[src/rtl/trace_scheduler_if.sv]
// Vector-source and tracer-facing signal bundle for the trace scheduler.
interface trace_scheduler_if #(
    parameter int unsigned FW = 24
);
    logic          vec_valid;
    logic          vec_ready_c;
    logic [FW-1:0] vec_px;
    logic [FW-1:0] vec_py;
    logic [FW-1:0] vec_fx;
    logic [FW-1:0] vec_fy;
    logic [FW-1:0] vec_vx;
    logic [FW-1:0] vec_vy;

    logic [FW-1:0] tr_px;
    logic [FW-1:0] tr_py;
    logic [FW-1:0] tr_fx;
    logic [FW-1:0] tr_fy;
    logic [FW-1:0] tr_vx;
    logic [FW-1:0] tr_vy;
    logic          tr_enable;
    logic          tr_store;
    logic [9:0]    tr_column;

    modport slave (
        input  vec_valid, vec_px, vec_py, vec_fx, vec_fy, vec_vx, vec_vy,
        input  tr_store, tr_column,
        output vec_ready_c,
        output tr_px, tr_py, tr_fx, tr_fy, tr_vx, tr_vy, tr_enable
    );

    modport master (
        output vec_valid, vec_px, vec_py, vec_fx, vec_fy, vec_vx, vec_vy,
        output tr_store, tr_column,
        input  vec_ready_c,
        input  tr_px, tr_py, tr_fx, tr_fy, tr_vx, tr_vy, tr_enable
    );
endinterface

[src/rtl/trace_scheduler.sv]
// Frame-level sequencer for the ray tracer: opens/closes the trace window, freezes a
// coherent vector snapshot, drives tracer enable and reports completion/overrun.
module trace_scheduler #(
    parameter int unsigned FW         = 24,
    parameter int unsigned START_LINE = 480,
    parameter int unsigned LAST_COL   = 575,
    parameter int unsigned CW         = 16
) (
    input  logic              clk,
    input  logic              reset,
    input  logic [9:0]        hpos_i,
    input  logic [9:0]        vpos_i,
    input  logic              overrun_clr_i,
    output logic [10:0]       frame_num_o,
    output logic              frame_done_o,
    output logic [CW-1:0]     last_cycles_o,
    output logic              overrun_o,
    trace_scheduler_if.slave  bus
);
    localparam int unsigned PW  = 10;
    localparam int unsigned FNW = 11;

    typedef struct packed {
        logic [FW-1:0] px;
        logic [FW-1:0] py;
        logic [FW-1:0] fx;
        logic [FW-1:0] fy;
        logic [FW-1:0] vx;
        logic [FW-1:0] vy;
    } vec_t;

    typedef enum logic [1:0] {IDLE, ARM, TRACE, HOLD} state_e;

    state_e         state_q, state_d;
    vec_t           pend_q, pend_d;
    vec_t           snap_q, snap_d;
    vec_t           vec_in;
    logic           dirty_q, dirty_d;
    logic [FNW-1:0] frame_q, frame_d;
    logic [CW-1:0]  cnt_q, cnt_d, cnt_inc;
    logic [CW-1:0]  lc_q, lc_d;
    logic           en_q, en_d;
    logic           done_q, done_d;
    logic           ovr_q, ovr_d, ovr_set;
    logic           win_open, win_close, latch, last_store;

    assign win_open   = (vpos_i == PW'(START_LINE)) && (hpos_i == '0);
    assign win_close  = (vpos_i == '0) && (hpos_i == '0);
    assign latch      = (state_q == IDLE) && win_open;
    assign last_store = bus.tr_store && (bus.tr_column == PW'(LAST_COL));
    assign cnt_inc    = (cnt_q == '1) ? cnt_q : cnt_q + CW'(1);
    assign vec_in     = {bus.vec_px, bus.vec_py, bus.vec_fx,
                         bus.vec_fy, bus.vec_vx, bus.vec_vy};

    // The pending register is blocked only in the cycle it is copied into the snapshot
    assign bus.vec_ready_c = !latch;

    // Next-state and register updates
    always_comb begin
        state_d = state_q;
        pend_d  = pend_q;
        dirty_d = dirty_q;
        snap_d  = snap_q;
        frame_d = frame_q;
        cnt_d   = cnt_q;
        lc_d    = lc_q;
        done_d  = 1'b0;
        ovr_set = 1'b0;

        if (bus.vec_valid && !latch) begin
            pend_d  = vec_in;
            dirty_d = 1'b1;
        end

        case (state_q)
            IDLE: begin
                if (win_open) begin
                    if (dirty_q) begin
                        snap_d  = pend_q;
                        dirty_d = 1'b0;
                    end
                    frame_d = frame_q + FNW'(1);
                    cnt_d   = '0;
                    state_d = ARM;
                end
            end
            ARM: state_d = TRACE;
            TRACE: begin
                cnt_d = cnt_inc;
                // Completion beats a coincident window close; HOLD exits on the next close
                if (last_store) begin
                    lc_d    = cnt_inc;
                    done_d  = 1'b1;
                    state_d = HOLD;
                end else if (win_close) begin
                    ovr_set = 1'b1;
                    lc_d    = '1;
                    state_d = IDLE;
                end
            end
            HOLD: begin
                if (win_close) begin
                    state_d = IDLE;
                end
            end
            default: state_d = IDLE;
        endcase

        ovr_d = ovr_set || (ovr_q && !overrun_clr_i);
        en_d  = (state_d == TRACE) || (state_d == HOLD);
    end

    always_ff @(posedge clk) begin
        if (reset) begin
            state_q <= IDLE;
            pend_q  <= '0;
            dirty_q <= 1'b0;
            snap_q  <= '0;
            frame_q <= '0;
            cnt_q   <= '0;
            lc_q    <= '0;
            en_q    <= 1'b0;
            done_q  <= 1'b0;
            ovr_q   <= 1'b0;
        end else begin
            state_q <= state_d;
            pend_q  <= pend_d;
            dirty_q <= dirty_d;
            snap_q  <= snap_d;
            frame_q <= frame_d;
            cnt_q   <= cnt_d;
            lc_q    <= lc_d;
            en_q    <= en_d;
            done_q  <= done_d;
            ovr_q   <= ovr_d;
        end
    end

    assign bus.tr_enable = en_q;
    assign bus.tr_px     = snap_q.px;
    assign bus.tr_py     = snap_q.py;
    assign bus.tr_fx     = snap_q.fx;
    assign bus.tr_fy     = snap_q.fy;
    assign bus.tr_vx     = snap_q.vx;
    assign bus.tr_vy     = snap_q.vy;
    assign frame_num_o   = frame_q;
    assign frame_done_o  = done_q;
    assign last_cycles_o = lc_q;
    assign overrun_o     = ovr_q;

endmodule

[src/flat_wrapper.sv]
// flat-port wrapper written by rule: the top's interface ports become plain ports
module trace_scheduler_flat 
#(
    parameter int unsigned FW         = 24,
    parameter int unsigned START_LINE = 480,
    parameter int unsigned LAST_COL   = 575,
    parameter int unsigned CW         = 16
)
  (clk, reset, hpos_i, vpos_i, overrun_clr_i, frame_num_o, frame_done_o, last_cycles_o, overrun_o, bus_vec_valid, bus_vec_px, bus_vec_py, bus_vec_fx, bus_vec_fy, bus_vec_vx, bus_vec_vy, bus_tr_store, bus_tr_column, bus_vec_ready_c, bus_tr_px, bus_tr_py, bus_tr_fx, bus_tr_fy, bus_tr_vx, bus_tr_vy, bus_tr_enable);
  trace_scheduler_if #(.FW(FW)) bus_i ();
  input  logic clk;
  input  logic reset;
  input  logic [9:0] hpos_i;
  input  logic [9:0] vpos_i;
  input  logic overrun_clr_i;
  output logic [10:0] frame_num_o;
  output logic frame_done_o;
  output logic [CW-1:0] last_cycles_o;
  output logic overrun_o;
  input wire logic [$bits(bus_i.vec_valid)-1:0] bus_vec_valid;
  input wire logic [$bits(bus_i.vec_px)-1:0] bus_vec_px;
  input wire logic [$bits(bus_i.vec_py)-1:0] bus_vec_py;
  input wire logic [$bits(bus_i.vec_fx)-1:0] bus_vec_fx;
  input wire logic [$bits(bus_i.vec_fy)-1:0] bus_vec_fy;
  input wire logic [$bits(bus_i.vec_vx)-1:0] bus_vec_vx;
  input wire logic [$bits(bus_i.vec_vy)-1:0] bus_vec_vy;
  input wire logic [$bits(bus_i.tr_store)-1:0] bus_tr_store;
  input wire logic [$bits(bus_i.tr_column)-1:0] bus_tr_column;
  output wire logic [$bits(bus_i.vec_ready_c)-1:0] bus_vec_ready_c;
  output wire logic [$bits(bus_i.tr_px)-1:0] bus_tr_px;
  output wire logic [$bits(bus_i.tr_py)-1:0] bus_tr_py;
  output wire logic [$bits(bus_i.tr_fx)-1:0] bus_tr_fx;
  output wire logic [$bits(bus_i.tr_fy)-1:0] bus_tr_fy;
  output wire logic [$bits(bus_i.tr_vx)-1:0] bus_tr_vx;
  output wire logic [$bits(bus_i.tr_vy)-1:0] bus_tr_vy;
  output wire logic [$bits(bus_i.tr_enable)-1:0] bus_tr_enable;
  assign bus_i.vec_valid = bus_vec_valid;
  assign bus_i.vec_px = bus_vec_px;
  assign bus_i.vec_py = bus_vec_py;
  assign bus_i.vec_fx = bus_vec_fx;
  assign bus_i.vec_fy = bus_vec_fy;
  assign bus_i.vec_vx = bus_vec_vx;
  assign bus_i.vec_vy = bus_vec_vy;
  assign bus_i.tr_store = bus_tr_store;
  assign bus_i.tr_column = bus_tr_column;
  assign bus_vec_ready_c = bus_i.vec_ready_c;
  assign bus_tr_px = bus_i.tr_px;
  assign bus_tr_py = bus_i.tr_py;
  assign bus_tr_fx = bus_i.tr_fx;
  assign bus_tr_fy = bus_i.tr_fy;
  assign bus_tr_vx = bus_i.tr_vx;
  assign bus_tr_vy = bus_i.tr_vy;
  assign bus_tr_enable = bus_i.tr_enable;
  trace_scheduler #(.FW(FW), .START_LINE(START_LINE), .LAST_COL(LAST_COL), .CW(CW)) u_core (.clk(clk), .reset(reset), .hpos_i(hpos_i), .vpos_i(vpos_i), .overrun_clr_i(overrun_clr_i), .frame_num_o(frame_num_o), .frame_done_o(frame_done_o), .last_cycles_o(last_cycles_o), .overrun_o(overrun_o), .bus(bus_i));
endmodule
[config.mk]
export PLATFORM = asap7
export DESIGN_NAME = trace_scheduler_flat
export DESIGN_NICKNAME = d
export VERILOG_FILES = /design/src/rtl/trace_scheduler_if.sv /design/src/rtl/trace_scheduler.sv /design/src/flat_wrapper.sv
export SDC_FILE = /design/constraint.sdc
export NUM_CORES = 1
export LEC_CHECK = 0
export ABC_AREA = 0
export BUFFER_PORTS_ARGS = -buffer_cell BUFx2_ASAP7_75t_R
export CAP_MARGIN = 5
export CORE_MARGIN = 2
export CORE_UTILIZATION = 55
export CORNER = BC
export DETAILED_ROUTE_END_ITERATION = 16
export GPL_TIMING_DRIVEN = 0
export PLACE_DENSITY_LB_ADDON = 0.12
export SLEW_MARGIN = 20
export SYNTH_ARGS = -nofsm -noshare
export SYNTH_HDL_FRONTEND = slang
export SYNTH_SLANG_ARGS = --single-unit
[constraint.sdc]
# times in ps, capacitances in fF
create_clock -name clk -period 320 [get_ports clk]
set_clock_uncertainty 10 [all_clocks]
set_input_delay 64 -clock clk [delete_from_list [all_inputs] [get_ports clk]]
set_output_delay 64 -clock clk [all_outputs]
set_load 1 [all_outputs]
; ---- After elaboration in Yosys (flattened, before gate mapping)
; Index checks and enable logic that the tools add are counted.
[op_classes]
n_addsub = 2
n_mul = 0
div = 0
order_cmp = 0
n_eq_ne = 9
n_shift = 0
n_mux = 17
bitwise = 1
reduce_logical = 20
[op_table]
columns = cell, count
row1 = 2-to-1 mux 16 bit, 4
row2 = one-hot mux 16 bit (2 select lines), 1
row3 = logical NOT 10 bit, 2
row4 = adder 16 x 1 -> 16 bit (second input constant), 1
row5 = equality test 16 bit (second input constant), 1
row6 = adder 11 x 1 -> 11 bit (second input constant), 1
row7 = equality test 10 bit (second input constant), 1
row8 = equality test 10 x 9 -> 1 bit (second input constant), 1
row9 = equality test 2 bit (second input constant), 4
row10 = 2-to-1 mux 1 bit, 8
row11 = one-hot mux 2 bit (4 select lines), 1
row12 = logical AND 1 bit, 6
row13 = 2-to-1 mux 2 bit, 3
row14 = AND reduction 2 bit, 3
row15 = nonzero test 2 bit, 2
row16 = AND reduction 3 bit, 1
row17 = equality test 2 x 1 -> 1 bit (second input constant), 1
row18 = logical NOT 1 bit, 2
row19 = logical NOT 2 bit, 1
row20 = logical OR 1 bit, 2
row21 = != test 2 x 1 -> 1 bit (second input constant), 1
row22 = OR reduction 2 bit, 1
row23 = NOT 1 bit, 1
[totals]
ff_bits = 337
latch_bits = 0
ram_bits = 0
romBits = 0
input_bits = 179
out_inout_bits = 175
wordCells = 69
mem_count = 0

; ---- Depth between registers and ports, before layout
; Gate-level depths: netlist of run 1.
[depth]
word_depth = 9
depth_mapped = 9
ltp_nobuf = 5

; ---- Least setup slack after synthesis of run 1
; No wires, ideal clock.
[synth_timing]
path_kind = in2reg
startpoint = input vpos_i[9]
endpoint = register u_core.snap_q (netlist bit u_core.bus.tr_fx[0])
setup_time_ps = 15.2
arrival_time_ps = 239.2
required_ps = 294.8
setup_slack_ps = 55.6
path_stages = 8
n_path_buf = 3
path_cell_list = OR4x1 OR3x1 OR5x1 BUFx3 BUFx6f BUFx4f NAND2x1 OA211x2
[synth_between]
elab_chain_len = 3
[synth_lines]
columns = item, line_no
row1 = "start, declared", flat_wrapper.sv:14  ; input logic [9:0] vpos_i;
row2 = equality test 10 x 9 -> 1 bit, trace_scheduler.sv:47  ; assign win_open = (vpos_i == PW'(START_LINE)) && (hpos_i == '0);
row3 = logical AND 1 bit, trace_scheduler.sv:47
row4 = AND reduction 3 bit (no line), --
row5 = "end signal, assigned", trace_scheduler.sv:129  ; snap_q <= snap_d;
row6 = "end, declared", trace_scheduler.sv:36  ; vec_t snap_q, snap_d;
; Every way passes these cells.
; A chain may end at the register's enable or synchronous reset.

; ---- Final worst setup path of run 1
[layout_timing]
startpoint = register u_core.state_q[0]
endpoint = output bus_vec_ready_c
[layout_between]
elab_chain_len = 3
[layout_lines]
columns = item, line_no
row1 = "start, declared", trace_scheduler.sv:34  ; state_e state_q, state_d;
row2 = "start signal, assigned", trace_scheduler.sv:126  ; state_q <= state_d;
row3 = logical NOT 2 bit, trace_scheduler.sv:49  ; assign latch = (state_q == IDLE) && win_open;
row4 = logical AND 1 bit, trace_scheduler.sv:49
row5 = logical NOT 1 bit, trace_scheduler.sv:56  ; assign bus.vec_ready_c = !latch;
row6 = "end, declared", flat_wrapper.sv:29  ; output wire logic [$bits(bus_i.vec_ready_c)-1:0] bus_vec_ready_c;
; Every way passes these cells.

==> impl_results.md, run 1 <==
- Status: completed
- Most numerous cell in the Yosys netlist: DFFHQNx1
- CTS Sinks: approximately 340
- Worst-Margin Slew: ~71 ps
- Setup violations, final: 0
- M2 wire length: 1823 um
- Dpl cell area: roughly 230 um^2
- Area of the multi-input gates: approximately 80 um^2
- Final WL: between 5000 and 6000 um
- Clk Latency, worst-skew pair: 74 ps
- Largest net degree at the start of global routing: 12
- IO buf count: 353
- Ratio of cells with drive above 1 in the final layout: a little under half
- Setup crit start kind: register
- Slew Viols, Final: 0
- Synthesized area per cell: 0.1305 um^2
- CTS buffer count: 40
- Antenna viol nets, final: 0
- Register bit count reported by yosys: ~340
- Grt total ovfl: 0
- Tmin final: approximately 290 ps
- PwrDens: 13030 nW/um^2
- Placement Rows: 70
- Critical path endpoint category: primary output
- Layout Utilization: 69.93%
- GP Congestion: between 0.5 and 0.6
- Commonest cells in the netlist: DFFHQNx1 (336), INVx1 (333), NAND2x1 (295), OA211x2 (292), BUFx2 (85)
- Maximum vdd drop: 4.704 mV
- Synth async-reset ratio: 0%
- Hold Vio Cnt, Final: 0
- Post-Syn Nets: between 1.5k and 2k
- Reg clk slew, reported paths: 11 ps
- Post-synthesis sequential area ratio: 48.83%
- Synth-to-Final Area Change: 25.20%
- Synth area leader: DFFHQNx1
- Total number of vias: 15.11k
- Die area: approximately 530 um^2
- Max cap viols: 0
- Uppermost layer routed: M5
- Filler instances: between 1.5k and 2k
- Post-synthesis cell area: between 200 and 250 um^2
- Final TNS setup: 0 ps
- Rel. slew slack: ~78%
- Die Y: ~23 um
- H-Tree Depth: 2
- Drt initial violations: between 300 and 400
- CTS tree: done
- Antenna diode count: 0
- Crit path max fanout: 8
- DP HPWL: ~3800 um
- Share of the synthesized area in the top cell type: slightly below 50%
- Finished layout cell area: 251.2 um^2
- Reg area: 97.98 um^2
- Synth Flop Type: DFFHQNx1
- Number of global-route vias before repair: approximately 14k
- Largest cells by area after synthesis: DFFHQNx1 (49%), OA211x2 (17%), NAND2x1 (13%), INVx1 (7.3%), BUFx2 (3.1%)
- M4 wire length: between 600 and 700 um
- Post-synthesis cell count: 1538
- Leakage: 159.0 nW
- Num ports: 354
- Unrepaired setup endpoints after global routing: false
- Nets@finish: approximately 2.3k
- Worst EP arrival: ~220 ps
- Post-CTS resize count: 0
- Initial DRT Pass Iterations: 4
- CP Class: register to primary output
- Bufs on Longest Clock Path: 3
- Routed wire per std cell: about 2.2 um
- Hold Path Class: primary input to register
- Fmax: about 3.4 GHz
- M3 WL: between 2000 and 2500 um
- Root buf cell: BUFx4
- Chip width: 23.10 um
- Initial Util: 55.86%
- Synth warnings: 1
- Vias per cell: between 6 and 7
- # DRC: 0
- WP data required: around 250 ps
- Core Footprint: 359.3 um^2
- Final Cycle Share: between 90% and 100%
- Gr usage total: roughly 11%
- Post-synthesis cell type count: 29
- Global-route wire length before repair: around 7600 um
## routing by layer
layer	GRT usage [%]	up-vias
M5	4.293	0
M4	5.070	272
M3	20.70	966
M1	-	6073
M6	0	0
M7	0	-
M2	23.96	7800
## path summary, 6_finish.rpt
path | startpoint | endpoint | slack, ps | depth (start not counted)
hold / removal | overrun_clr_i | u_core.overrun_o$_SDFF_PP0_ | 11 | 4
hold reg to reg | u_core.frame_num_o[9]$_SDFFE_PP0P_ | u_core.frame_num_o[9]$_SDFFE_PP0P_ | 29 | 1
setup reg to reg | u_core.state_q[0]$_SDFF_PP0_ | u_core.pend_q[108]$_SDFFE_PP0P_ | 65 | 8
setup / recovery | u_core.state_q[0]$_SDFF_PP0_ | bus_vec_ready_c | 27 | 5
## area by class of cell
cell class,count,area share (%)
Buffer,109,3.418
Multi-Input combinational cell,760,31.66
Clock buffer,68,3.993
Clock inverter,1,0.02902
Inverter,333,5.798
Sequential cell,336,39.00
Tap cell,140,1.625
Timing Repair Buffer,499,14.48
## logic make-up after synthesis
group | Yosys count | synth area share, %
buf+inv | 442 | 11.54
xor+xnor | 8 | 0.6394
simple gates | 387 | 17.18
compound gates | 365 | 21.81
flops | 336 | 48.83
## power by group
| group | internal, W | total, W | switching, W |
|---|---|---|---|
| Combinational | 0.000153 | 0.000271 | 0.000118 |
| Clock | 0.000774 | 0.00133 | 0.000560 |
| Sequential | 0.00163 | 0.00167 | 0.0000342 |
| Total | 0.00256 | 0.00327 | 0.000712 |
## worst max-delay path, cell delays in order, from the launching register on
cell	delay (ps)
DFFHQNx1	35
BUFx2	23
AND4x1	34
AND3x1	31
INVx1	8
BUFx2	15
## sequential cells by signal, summed over array words and instances, names as in the netlist, 24 cells and up
| signal | count |
|---|---|
| u_core.pend_q | 144 |
| u_core.bus.tr_fx | 24 |
| u_core.bus.tr_fy | 24 |
| u_core.bus.tr_px | 24 |
| u_core.bus.tr_py | 24 |
| u_core.bus.tr_vx | 24 |
| u_core.bus.tr_vy | 24 |
## per-stage QoR
step / total power [W] / hold slack, ps / setup slack (ps) / cells
3_5_place_dp: 0.001943 / 28.52 / 20.40 / 2031
4_1_cts: 0.003283 / 6.628 / 23.01 / 2246
2_1_floorplan: 0.001870 / 26.69 / 55.59 / 1538
3_3_place_gp: 0.001941 / 27.93 / 23.01 / 2031
6_report: 0.003273 / 10.76 / 26.78 / 2246
5_1_grt: 0.003348 / 4.366 / 14.61 / 2246
## repair_timing
item	CTS	global route
hold endpoints to repair	146	0
hold buffers	146	0
setup buffers	0	0
## cells in the final DEF (no fill, tap or decap), types with 16 or more instances in the layout
master and instances:
BUFx2 599, DFFHQNx1 336, INVx1 333, NAND2x1 295, OA211x2 292, BUFx8 37
AND3x1 16
No activity file was read; power rests on OpenSTA's default activity.
==> inputs of run 2 (changes only) <==
- PLACE_DENSITY_LB_ADDON: 0.12 -> 0.08
- RECOVER_POWER: default -> 50
==> run 2 against run 1 <==
Sequential cell count unchanged. Worst setup slack got worse by 0.93 ps. Global-route usage decreased by 0.10 points. Critical path type unchanged. Critical endpoint unchanged.
==> impl_results.md, run 2 (same netlist as run 1, synthesis figures left out) <==
- Buf+Inv Stages, Crit Path: 3 (unchanged)
- Most common cell after layout, fill and taps aside: BUFx2 (unchanged)
- Gr usage total: 10.90% (was 11.00%)
- Most frequent cells in the layout: BUFx2 (606), DFFHQNx1 (336), INVx1 (333) (was BUFx2 (599), DFFHQNx1 (336), INVx1 (333))
- Core Footprint: 359.3 um^2 (unchanged)
- Setup Buffers After CTS: 0 (unchanged)
- Chip width: 23.10 um (unchanged)
- Die Y: 23.10 um (unchanged)
- Die area: 533.6 um^2 (unchanged)
- Drt initial violations: 333 (was 344)
- Num ports: 354 (unchanged)
- Vias per cell: 6.773 (was 6.728)
- Setup crit start kind: register (unchanged)
- Rel. slew slack: 78.02% (was 77.71%)
- Clk Latency, worst-skew pair: 74 ps (about the same)
- Initial Util: 55.86% (unchanged)
- Antenna diode count: 0 (unchanged)
- Post-CTS resize count: 0 (unchanged)
- Total number of vias: 15.18k (was 15.11k)
- Hold Path Class: primary input to register (unchanged)
- Global-route wire length before repair: 7527 um (was 7586 um)
- Crit path max fanout: 8 (unchanged)
- Fmax: 3.400 GHz (was 3.410 GHz)
- DP HPWL: 3779 um (was 3760 um)
- Grt total ovfl: 0 (unchanged)
- CP dominant cell by count: BUFx2 (unchanged)
- Reg-to-reg setup timing slack: 54 ps (was 65 ps)
- Total Power Consumption: 0.003197 W (was 0.003273 W)
- Routed wire per std cell: 2.234 um (was 2.229 um)
- Max cap viols: 0 (unchanged)
- Tmin final: 294.1 ps (was 293.2 ps)
- Slowest cell on crit path: DFFHQNx1 (unchanged)
- Antenna viol nets, final: 0 (unchanged)
- Initial DRT Pass Iterations: 4 (unchanged)
- Final WL: 5006 um (unchanged)
- IO buf count: 353 (unchanged)
- Critical path endpoint category: primary output (unchanged)
- Crit-path leading delay family: simple AND/OR/NAND/NOR gates (unchanged)
- Hold Vio Cnt, Final: 0 (unchanged)
- Root buf cell: BUFx4 (unchanged)
- CTS tree: done (unchanged)
- # DRC: 0 (unchanged)
- WP data required: 246 ps (about the same)
- CP cell instances: BUFx2 > AND4x1 > AND3x1 > INVx1 > BUFx2 (unchanged)
- Nets@finish: 2256 (was 2258)
- Ratio of cells with drive above 1 in the final layout: 47.50% (was 47.63%)
- Largest register FFs: 144 (unchanged)
- CP Class: register to primary output (unchanged)
- Largest Register: u_core.pend_q (unchanged)
- Worst EP arrival: 220 ps (was 219 ps)
- GP Congestion: 0.5719 (was 0.5876)
- Worst-Margin Slew: 70.32 ps (was 71.34 ps)
- Final Cycle Share: 91.92% (was 91.63%)
- Number of global-route vias before repair: 14.21k (was 14.37k)
- Setup violations, final: 0 (unchanged)
- Final TNS setup: 0 ps (unchanged)
- CP peak stage delay: 35 ps (about the same)
- Status: completed (unchanged)
- Bufs on Longest Clock Path: 3 (unchanged)
- CTS buffer count: 38 (was 40)
- PwrDens: 12780 nW/um^2 (was 13030 nW/um^2)
- H-Tree Depth: 2 (unchanged)
- Leakage: 157.9 nW (was 159.0 nW)
- Slew Viols, Final: 0 (unchanged)
- CTS Sinks: 336 (unchanged)
- Reg clk slew, reported paths: 12 ps (was 11 ps)
- Largest net degree at the start of global routing: 13 (was 12)
- Synth-to-Final Area Change: 24.70% (was 25.20%)
- Unrepaired setup endpoints after global routing: false (unchanged)
- Placement Rows: 70 (unchanged)
- Filler instances: 1845 (was 1847)
- Maximum vdd drop: 3.642 mV (was 4.704 mV)
==> run 2: routing by layer <==
layer  wire, um  GRT usage [%]  part of all wire (%)
M7            0              0                     0
M6            0              0                     0
M5          342          4.420                   6.8
M4          640          5.033                    13
M3         2190          20.43                    44
M2         1832          23.68                    37
==> run 2: worst paths after layout <==
path,endpoint,startpoint,cells after the start
min,u_core.overrun_o$_SDFF_PP0_,overrun_clr_i,4
max reg2reg,u_core.bus.tr_px[4]$_SDFFE_PP0P_,u_core.state_q[0]$_SDFF_PP0_,9
min reg2reg,u_core.frame_num_o[9]$_SDFFE_PP0P_,u_core.frame_num_o[9]$_SDFFE_PP0P_,1
max,bus_vec_ready_c,u_core.state_q[0]$_SDFF_PP0_,5
==> run 2: per-stage QoR <==
stage | worst slack (ps) | area (um^2) | util, % | hold slack [ps] | instances
CTS | 23.73 | 250.4 | 69.69 | 8.246 | 2241
detailed placement | 22.69 | 230.5 | 64.16 | 28.30 | 2031
global placement | 23.37 | 230.5 | 64.16 | 28.11 | 2031
finish | 25.85 | 250.2 | 69.66 | 11.20 | 2241
floorplan | 55.59 | 200.7 | - | 26.69 | 1538
global route | 14.60 | 250.2 | 69.66 | 5.586 | 2241
==> run 2: cell type report <==
type	count	area [um^2]	area share, %
sequential	336	97.98	39.15
timing repair buffer	499	36.38	14.54
tap	140	4.082	1.631
multi-input combinational	760	79.53	31.78
inverter	333	14.57	5.821
clock buffer	64	9.244	3.694
buffer	109	8.456	3.379
==> run 2: worst register-to-register path, stage by stage (launching register included) <==
cell and delay (ps):
DFFHQNx1 35, BUFx2 22, INVx1 13, OR2x2 19
OR5x1 32, BUFx2 24, BUFx2 35, BUFx4f 33
NAND2x1 13, OA211x2 20
==> run 2: report_power, final <==
group	switching (W)	internal, W	leakage [nW]
registers	0.0000342	0.00163	54.7
logic	0.000118	0.000153	95.5
clock network	0.000550	0.000709	7.72
total	0.000702	0.00249	158
==> run 2: repair_timing <==
action	in CTS	in global routing
hold buffers	146	0
hold endpoints to repair	146	0
endpoints found under the setup margin	0	0
==> inputs of run 3 (changes only) <==
- CORE_UTILIZATION: 55 -> 57
- CTS_BUF_LIST: default -> BUFx2_ASAP7_75t_R
==> run 3 against run 2 <==
Sequential share of layout area decreased by 1.0 points. Core utilization increased by 5.2 points. Final cell count is 6.9% higher. Combinational power is 15% higher. Cell area up 2.7%. Sequential power about the same. Die area decreased by 2.9%. Worst hold slack got worse by 2.5 ps. Largest power group unchanged. Sequential cell count stayed put. Register-to-register slack got worse by 4 ps. Count of clock-buffer cells in the layout is 12 higher.
==> impl_results.md, run 3 (same netlist as run 1, synthesis figures left out) <==
- Status: completed (unchanged)
- Number of global-route vias before repair: 14.44k (was 14.21k)
- Worst R2R Start: u_core.state_q[0]$_SDFF_PP0_ (unchanged)
- Critical path endpoint category: primary output (unchanged)
- Drt initial violations: 353 (was 333)
- Reg clk slew, reported paths: 18 ps (was 12 ps)
- Final Cycle Share: 93.76% (was 91.92%)
- Initial Util: 58.50% (was 55.86%)
- Maximum vdd drop: 3.155 mV (was 3.642 mV)
- Crit path max fanout: 8 (unchanged)
- Setup violations, final: 0 (unchanged)
- # DRC: 0 (unchanged)
- CP dominant cell by count: BUFx2 (unchanged)
- Total stage count of the critical path: 5 (unchanged)
- DP HPWL: 3752 um (was 3779 um)
- Vias per cell: 6.780 (was 6.773)
- H-Tree Depth: 2 (unchanged)
- Slowest cell on crit path: DFFHQNx1 (unchanged)
- Hold Path Class: primary input to register (unchanged)
- Core Footprint: 343.0 um^2 (was 359.3 um^2)
- Grt total ovfl: 0 (unchanged)
- Most frequent cells in the layout: BUFx2 (803), DFFHQNx1 (336), INVx1 (333) (was BUFx2 (606), DFFHQNx1 (336), INVx1 (333))
- Setup crit start kind: register (unchanged)
- Max cap viols: 0 (unchanged)
- Largest net degree at the start of global routing: 15 (was 13)
- Setup WS pre-CTS: 24.03 ps (was 22.69 ps)
- Rel. slew slack: 77.45% (was 78.02%)
- Antenna diode count: 0 (unchanged)
- Clock share of power: 30.8% (was 39.4%)
- CP Launch Point: u_core.state_q[0]$_SDFF_PP0_ (unchanged)
- Final WS setup: 19.97 ps (was 25.85 ps)
- Worst r2r path cells: 9 (unchanged)
- CP cell instances: BUFx2 > AND4x1 > AND3x1 > INVx1 > BUFx2 (unchanged)
- Final TNS setup: 0 ps (unchanged)
- Die area: 518.1 um^2 (was 533.6 um^2)
- Most common cell after layout, fill and taps aside: BUFx2 (unchanged)
- Buf+Inv Stages, Crit Path: 3 (unchanged)
- CTS tree: done (unchanged)
- Bufs on Longest Clock Path: 3 (unchanged)
- Placement Rows: 68 (was 70)
- CP peak stage delay: 37 ps (was 35 ps)
- Register share of total power: 58.2% (was 52.2%)
- Nets@finish: 2411 (was 2256)
- Hold depth: 3 (was 4)
- Synth-to-Final Area Change: 28.04% (was 24.70%)
- Switch share: 25.52% (was 21.96%)
- Ratio of cells with drive above 1 in the final layout: 51.17% (was 47.50%)
- IO buf count: 353 (unchanged)
- CTS Sinks: 336 (unchanged)
- Global-route wire length before repair: 7613 um (was 7527 um)
- Largest register FFs: 144 (unchanged)
- Crit-path leading delay family: simple AND/OR/NAND/NOR gates (unchanged)
- CP Class: register to primary output (unchanged)
- Unrepaired setup endpoints after global routing: false (unchanged)
- Initial DRT Pass Iterations: 4 (unchanged)
- Logic pwr share: 11.0% (was 8.5%)
- Chip width: 22.76 um (was 23.10 um)
- Root buf cell: BUFx2 (was BUFx4)
- Switch Pwr: 0.0007266 W (was 0.0007022 W)
- Final WL: 5386 um (was 5006 um)
- Post-CTS resize count: 0 (unchanged)
- Tmin final: 300.0 ps (was 294.1 ps)
- Die Y: 22.76 um (was 23.10 um)
- Gr usage total: 11.47% (was 10.90%)
- Antenna viol nets, final: 0 (unchanged)
- WP data required: 246 ps (about the same)
- Leakage: 159.7 nW (was 157.9 nW)
- Num ports: 354 (unchanged)
- PwrDens: 11080 nW/um^2 (was 12780 nW/um^2)
- P_int: 0.002121 W (was 0.002495 W)
- CTS buffer count: 56 (was 38)
- Hold Vio Cnt, Final: 0 (unchanged)
- GP Congestion: 0.5761 (was 0.5719)
- Worst-Margin Slew: 72.17 ps (was 70.32 ps)
- Slew Viols, Final: 0 (unchanged)
- Min-delay src: bus_vec_fy[20] (was overrun_clr_i)
- Largest Register: u_core.pend_q (unchanged)
- Worst EP arrival: 226 ps (was 220 ps)
- Total number of vias: 16.24k (was 15.18k)
- Fmax: 3.333 GHz (was 3.400 GHz)
- Routed wire per std cell: 2.249 um (was 2.234 um)
- Clk Latency, worst-skew pair: 78 ps (was 74 ps)
-- run 3: metrics by stage --
step | cells | area, um^2 | power [W] | hold WS (ps) | utilization (%)
floorplan | 1538 | 200.7 | 0.001870 | 26.69 | -
global placement | 2027 | 230.4 | 0.001940 | 27.90 | 67.15
detailed placement | 2027 | 230.4 | 0.001943 | 28.93 | 67.15
CTS | 2259 | 247.2 | 0.002806 | 0.3165 | 72.05
global route | 2395 | 256.9 | 0.002918 | -0.7568 | 74.90
finish | 2395 | 256.9 | 0.002847 | 8.732 | 74.90
-- run 3: cell type report --
type | count | area, um^2
fillers | 1617 | 86.11
clock inverters | 9 | 0.5395
multi-input cells | 760 | 79.53
flip-flops and latches | 336 | 97.98
plain buffers | 109 | 8.442
well taps | 136 | 3.966
clock buffers | 76 | 5.540
repair buffers | 636 | 46.36
inverters | 333 | 14.57
-- run 3: per-layer routing --
metal	routed length, um	vias to the layer above	global-route usage (%)
M1	-	6379	-
M4	740	303	5.474
M5	302	4	4.097
M6	0	0	0
M7	0	-	0
M3	2518	1211	22.07
M2	1825	8341	24.67
-- run 3: final timing paths --
kind                                                           end  slack [ps]
worst max register to register   u_core.bus.tr_fx[15]$_SDFFE_PP0P_          51
worst max-delay path                               bus_vec_ready_c          20
worst min-delay path                u_core.pend_q[68]$_SDFFE_PP0P_           9
worst min register to register  u_core.frame_num_o[9]$_SDFFE_PP0P_          28
-- run 3: repair_timing --
item                                    4_1_cts  5_1_grt
hold buffers                                147      136
endpoints found under the setup margin        0        0
setup buffers                                 0        0
endpoints found under the hold margin       146      138
-- run 3: power by group through the flow --
| stage | registers [W] | clock network [W] | logic (W) |
|---|---|---|---|
| 4_1_cts | 0.00166 | 0.000879 | 0.000270 |
| 3_3_place_gp | 0.00171 | 0 | 0.000226 |
| 5_1_grt | 0.00166 | 0.000935 | 0.000326 |
| 2_1_floorplan | 0.00171 | 0 | 0.000158 |
| 6_report | 0.00166 | 0.000878 | 0.000312 |
| 3_5_place_dp | 0.00171 | 0 | 0.000228 |
-- run 3: worst register-to-register path, stage delays in order (launching register included) --
cell      delay [ps]
DFFHQNx1          37
BUFx2             22
INVx1             13
OR2x2             19
OR5x1             32
BUFx2             23
BUFx2             36
BUFx4f            33
NAND2x1           12
OA211x2           21
